## src/rtl/instruction_fetch_pkg.sv

```systemverilog
// Shared definitions for the instruction fetch stage: FSM states and fetch constants.
package instruction_fetch_pkg;
  typedef enum logic [1:0] {WARMUP, RUN, FAULT} fetch_state_e;

  localparam logic [15:0] NOP     = 16'h0000;
  localparam logic [15:0] PC_STEP = 16'd2;
endpackage

```

## src/rtl/if_id_register.sv

```systemverilog
// IF/ID pipeline register: loads on capture, drops valid on squash, otherwise holds.
module if_id_register
  import instruction_fetch_pkg::*;
(
  input  logic        clk,
  input  logic        rst_n,
  input  logic        capture,
  input  logic        squash,
  input  logic [15:0] instruction,
  input  logic [15:0] pc,
  output logic [15:0] if_id_instruction,
  output logic [15:0] if_id_pc,
  output logic        if_id_valid
);

  // Squash only invalidates; the payload keeps its last captured value.
  always_ff @(posedge clk or negedge rst_n) begin
    if (!rst_n) begin
      if_id_instruction <= NOP;
      if_id_pc          <= '0;
      if_id_valid       <= 1'b0;
    end else if (squash) begin
      if_id_valid <= 1'b0;
    end else if (capture) begin
      if_id_instruction <= instruction;
      if_id_pc          <= pc;
      if_id_valid       <= 1'b1;
    end
  end

endmodule

```

## src/rtl/instruction_fetch.sv

```systemverilog
// Instruction fetch stage: PC register, WARMUP/RUN/FAULT FSM and IF/ID register.
// Optional misaligned-redirect trap enabled by defining FETCH_MISALIGN_TRAP_EN.
module instruction_fetch
  import instruction_fetch_pkg::*;
#(
  parameter logic [15:0] RESET_PC  = 16'h0000,
  parameter int unsigned MEM_BYTES = 128
) (
  input  logic        Clock,
  input  logic        ResetN,
  input  logic        Stall,
  input  logic        BranchTaken,
  input  logic [15:0] BranchTarget,
  input  logic [15:0] Instruction,
  output logic [15:0] PCAddress,
  output logic [15:0] IfIdInstruction,
  output logic [15:0] IfIdPC,
  output logic        IfIdValid,
  output logic        FetchFault
);

  fetch_state_e state, state_next;
  logic [15:0]  pc_next;
  logic [15:0]  target;
  logic         misaligned;
  logic         capture;
  logic         squash;

  function automatic logic [15:0] wrap_addr(input logic [16:0] addr);
    logic [31:0] m;
    m = {15'b0, addr} % MEM_BYTES;
    return m[15:0];
  endfunction

  assign target = BranchTarget & ~16'h0001;

`ifdef FETCH_MISALIGN_TRAP_EN
  assign misaligned = BranchTaken & BranchTarget[0];
  // FAULT is exited only by reset, so the state itself is the sticky flag.
  assign FetchFault = (state == FAULT);
`else
  assign misaligned = 1'b0;
  assign FetchFault = 1'b0;
`endif

  always_ff @(posedge Clock or negedge ResetN) begin
    if (!ResetN) begin
      state     <= WARMUP;
      PCAddress <= RESET_PC;
    end else begin
      state     <= state_next;
      PCAddress <= pc_next;
    end
  end

  always_comb begin
    state_next = state;
    case (state)
      WARMUP:  state_next = misaligned ? FAULT : RUN;
      RUN:     state_next = misaligned ? FAULT : RUN;
      FAULT:   state_next = FAULT;
      default: state_next = WARMUP;
    endcase
  end

  always_comb begin
    pc_next = PCAddress;
    capture = 1'b0;
    squash  = 1'b0;
    case (state)
      WARMUP: begin
        if (BranchTaken) begin
          squash = 1'b1;
          if (!misaligned) pc_next = wrap_addr({1'b0, target});
        end
      end
      RUN: begin
        if (BranchTaken) begin
          squash = 1'b1;
          if (!misaligned) pc_next = wrap_addr({1'b0, target});
        end else if (!Stall) begin
          capture = 1'b1;
          pc_next = wrap_addr({1'b0, PCAddress} + {1'b0, PC_STEP});
        end
      end
      FAULT:   squash = 1'b1;
      default: squash = 1'b1;
    endcase
  end

  if_id_register u_if_id (
    .clk               (Clock),
    .rst_n             (ResetN),
    .capture           (capture),
    .squash            (squash),
    .instruction       (Instruction),
    .pc                (PCAddress),
    .if_id_instruction (IfIdInstruction),
    .if_id_pc          (IfIdPC),
    .if_id_valid       (IfIdValid)
  );

endmodule

```

## config.mk

```make
export PLATFORM = ihp-sg13g2
export DESIGN_NAME = instruction_fetch
export DESIGN_NICKNAME = d
export VERILOG_FILES = /design/src/rtl/instruction_fetch_pkg.sv /design/src/rtl/if_id_register.sv /design/src/rtl/instruction_fetch.sv
export SDC_FILE = /design/constraint.sdc
export NUM_CORES = 1
export LEC_CHECK = 0
export ABC_AREA = 1
export BUFFER_PORTS_ARGS = -buffer_cell sg13g2_buf_2
export CORE_UTILIZATION = 30
export CTS_BUF_LIST = sg13g2_buf_8
export CTS_CLUSTER_DIAMETER = 40
export DETAILED_ROUTE_END_ITERATION = 10
export HOLD_SLACK_MARGIN = 0.08
export PLACE_DENSITY = 0.54
export RECOVER_POWER = 25
export SETUP_SLACK_MARGIN = 0.2
export SLEW_MARGIN = 10
export SYNTH_ARGS = -nofsm -noshare
export SYNTH_HDL_FRONTEND = slang
export SYNTH_SLANG_ARGS = --single-unit
```

## constraint.sdc

```tcl
create_clock -name Clock -period 1.64 [get_ports Clock]
set_input_delay 0.328 -clock Clock [delete_from_list [all_inputs] [get_ports Clock]]
set_output_delay 0.328 -clock Clock [all_outputs]
set_load 0.01 [all_outputs]
```

# == Word level (Yosys, flattened, before mapping) ==
# Index checks and enable logic that the tools add are counted.
# op_classes
eq_ne,4
bitwise,1
addsub,1
reduce_logical,6
mux,12
# ops
op,n
$mux 16,3
$pmux 16 s2,1
$add 7x2->7 const B,1
$mux 1,7
$pmux 2 s2,1
$reduce_bool 2->1,2
$ne 3x3->1 const B,1
$reduce_and 3->1,1
$eq 2x1->1 const B,1
$eq 2x2->1 const B,1
$logic_not 2->1,1
$ne 2x2->1 const B,1
$reduce_and 2->1,1
$reduce_or 2->1,1
$not 1->1,1
# word_totals
regBits,51
input_bits,36
elab_cells,29

# == Logic depth before layout (Yosys ltp) ==
# depth
depth_word,5
ltp_mapped,8
mapped_depth_nobuf,8

# == Cells and area by module ==
# A second synthesis with hierarchy kept.
# unflattened
cells_unflattened,210
hier_area_um2,3697.7
# by_module_without_submodules
mod,seq_area_each_um2,cells_per_inst,instances,area_each_um2
if_id_register,1616.6,143,1,2763.3
instruction_fetch,391.9,67,1,934.4

# == Least setup slack after synthesis ==
# No wires, ideal clock.
# synth_timing
path_kind,input-to-reg
start,input BranchTaken
end,register u_if_id.if_id_instruction[0]
cell_stages,5
n_path_buf,2
arrival_time_ns,0.770
slack_ns,0.751
path_cell_list,nor2_2 -> nand2_1 -> buf_4 -> buf_8 -> mux2_1
# synth_via
elab_chain_len,4
elab_cells_between_ends,6
classes_between,mux: 4; bitwise: 1; reduce/logical: 1
# synth_rtl
element,line_no,text
from (decl),instruction_fetch.sv:12,"input logic BranchTaken,"
$mux 1,"instruction_fetch.sv:72, instruction_fetch.sv:78",
$mux 1,n/a,
$not 1->1 (no line),n/a,
$reduce_and 2->1 (no line) (*),n/a,
to (signal assigned),if_id_register.sv:25,if_id_instruction <= instruction;
to (decl),if_id_register.sv:11,"output logic [15:0] if_id_instruction,"
# Every way passes the cells marked *; elsewhere a longest branch is shown, timed or not.
# A chain may end at the register's enable or synchronous reset.

# == Worst setup path in the final report ==
# layout_timing
start,input BranchTaken
end,register u_if_id.if_id_instruction[5]
# The elaborated chain is that of the path after synthesis.

==> results.txt <==
Status -> finished, final reports clean
Number of remaining DRC errors -> 0
Max Slew Vio Count -> 0
Maxcap violations -> 0
Synth Register Bits -> 31
Crit path max fanout -> 8
# setup viols final -> 0
GRT Residual Overflow -> 0
Skew final -> 0.00121 ns
Post-Syn Instances -> 136
Clk pwr share -> 29.5%
Final worst slack -> 0.701 ns
Leakage -> 335 nW
Drt wl/cell -> 24.6 um
Critical path class -> input pin to flip-flop
Clk root buf -> buf_8
Top-count cell post-synth -> dfrbpq_1
# diodes -> 0
Well Taps -> 0
Period utilisation layout -> 57.3%
P_sw -> 0.000374 W
Critical Path Start Type -> input pin
Sequential share of the synthesized area -> 59.4%
Max Fclk -> 1.06 GHz
1st-iter DRT viols -> 26
Max-fanout violation count -> 0
Ys Warns -> 1
Worst-path clk slew -> 0.02 ns
Mapped cell area -> 2560 sq um
DRT Metal2 WL -> 2770 um
Number of global-route vias before repair -> 1139
Seq pwr share -> 57.7%
Synth area leaders -> dfrbpq_1 (59%), mux2_1 (13%), buf_1 (6.0%), nand2_1 (6.0%), a21oi_1 (2.1%)
Arrival time at the worst endpoint -> 0.99 ns
DP Worst Slack -> 0.505 ns
Final Power -> 0.00206 W
CTS Buf Count -> 9
Post-layout minimum cycle time -> 0.939 ns
Worst-Margin Slew -> 0.224 ns
GRT Total Usage -> 4.52%
Starting density of the core -> 30.7%
Vias per cell -> 4.90
DP HPWL -> 4170 um
Layout cell share with drive strength beyond 1 -> 33.0%
First-pass GRT wire length -> 7520 um
Synth top cells by count -> dfrbpq_1 (31), buf_1 (21), nand2_1 (21), mux2_1 (18), inv_1 (9)
Most crowded layer after global routing -> Metal2
Largest area contributor in the netlist -> dfrbpq_1
Post-CTS Hold Fix Bufs -> 0
Vias -> 1009
Final hold vios -> 0
Primary FF master, synth -> dfrbpq_1
Metal3 routed WL -> 2300 um
Post CTS Setup Buffer Count -> 0
Switching share of power -> 18.2%
I/O Pins -> 86
Metal2 Resource Use GR -> 11.0%
Fill cells -> 529
Longest Clk Path Bufs -> 2
Pin count of the biggest net entering global routing -> 9
Crit path capture type -> flip-flop
RSZ-0062 raised after global routing -> no
Max H-tree Level -> 3
Initial antenna violation count -> 0
Critical Path RT -> 1.69 ns
Post-DP Area -> 3050 sq um
TritonCTS clock tree -> done
Final Wtd Congestion -> 0.505
Logic pwr share -> 12.8%
Post-CTS sizing -> 0
Chip Width -> 127 um
Routed Wire Length -> 5080 um
Layout Nets -> 243
Metal3 GRT Util -> 7.45%
IR Drop Worst-Case VDD -> 4.53 mV
Area Overhead vs Synth -> 27.8%
Synth unique cells -> 19
Later-pin clock latency in the skew report -> 0.17 ns
Router iterations before antenna repair -> 4
Pint -> 0.00168 W
TNS Setup -> 0 ns
Post-Syn Area per Cell -> 18.8 sq um
DIE AREA -> 16200 sq um
Slew HR -> 91.0%
Clock Sinks -> 31
Row cnt -> 24
Floorplan core area -> 8320 sq um
Hold Crit Class -> flip-flop to flip-flop
WL Metal4 -> 9 um
Final ANT Viol Nets -> 0
GRT Metal4 Usage -> 0%
Final Instance Area -> 3270 sq um
PD cells -> 629 nW/um^2
Synth top area share -> 59.4%
IO Port Bufs -> 54
Die H -> 127 um
[flip-flops by register name, summed over array words and instances, names as in the netlist]
register                   cells
PCAddress                      6
state                          2
u_if_id.if_id_valid            1
u_if_id.if_id_instruction     16
u_if_id.if_id_pc               6
[placed cells by master (no fill, tap or decap), types with 6 or more instances in the layout]
cell type,instances
dfrbpq_1,31
mux2_1,18
buf_2,53
buf_1,11
tielo,21
nand2_1,21
buf_8,9
nor2_1,7
inv_1,10
a21oi_1,6
[routing by layer]
layer | part of all wire [%] | vias to the layer above
Metal3 | 45 | 4
Metal5 | 0 | -
Metal2 | 54 | 438
Metal1 | - | 567
Metal4 | 0.18 | 0
[critical path, cell delays in order]
cell and delay, ns:
buf_2 0.07, nor2_2 0.07, nand2_1 0.12, buf_1 0.21
mux2_1 0.18
[power by group through the flow]
stage	Clock (W)	Combinational (W)	Sequential (W)
final	0.000607	0.000263	0.00119
after global routing	0.000651	0.000292	0.00120
after CTS	0.000619	0.000267	0.00119
after detailed placement	0	0.000265	0.00119
after global placement	0	0.000268	0.00119
after floorplan	0	0.000117	0.00121
[stage by stage]
step,hold WS (ns),utilization [%],instances
6_report,0.283,39.3,206
5_1_grt,0.308,39.3,206
4_1_cts,0.291,39.3,206
3_5_place_dp,0.282,36.7,196
3_3_place_gp,0.280,36.7,196
2_1_floorplan,0.256,-,156
[kinds of logic (layout without fill, tap and decap cells)]
| group | after synthesis | after routing | synth area share (%) |
|---|---|---|---|
| compound gates | 12 | 12 | 4.40 |
| buf+inv | 35 | 85 | 10.9 |
| flops | 31 | 31 | 59.4 |
| mux | 18 | 18 | 12.8 |
| other cells | 1 | 21 | 0.284 |
| simple gates | 39 | 39 | 12.3 |
[worst paths after layout]
kind                                     start                      endpoint  slack [ns]  cells after the start
min in group asynchronous               ResetN           u_if_id.if_id_pc[2]        0.45                      1
max reg2reg                           state[0]  u_if_id.if_id_instruction[5]        0.71                      5
min reg2reg                u_if_id.if_id_pc[6]           u_if_id.if_id_pc[6]        0.28                      2
min                        u_if_id.if_id_pc[6]           u_if_id.if_id_pc[6]        0.28                      2
max                                BranchTaken  u_if_id.if_id_instruction[5]        0.70                      5
max in group asynchronous               ResetN  u_if_id.if_id_instruction[3]        0.89                      2
[final cells by class]
type | count | area, sq um | area share (%)
Multi-Input combinational cell | 69 | 753 | 23.1
Sequential cell | 31 | 1520 | 46.5
Clock inverter | 1 | 5.44 | 0.167
Clock buffer | 9 | 212 | 6.50
Tie cell | 21 | 152 | 4.67
Inverter | 11 | 63.5 | 1.94
Timing Repair Buffer | 64 | 561 | 17.2
Note: power is estimated with default switching activity, not from simulation.
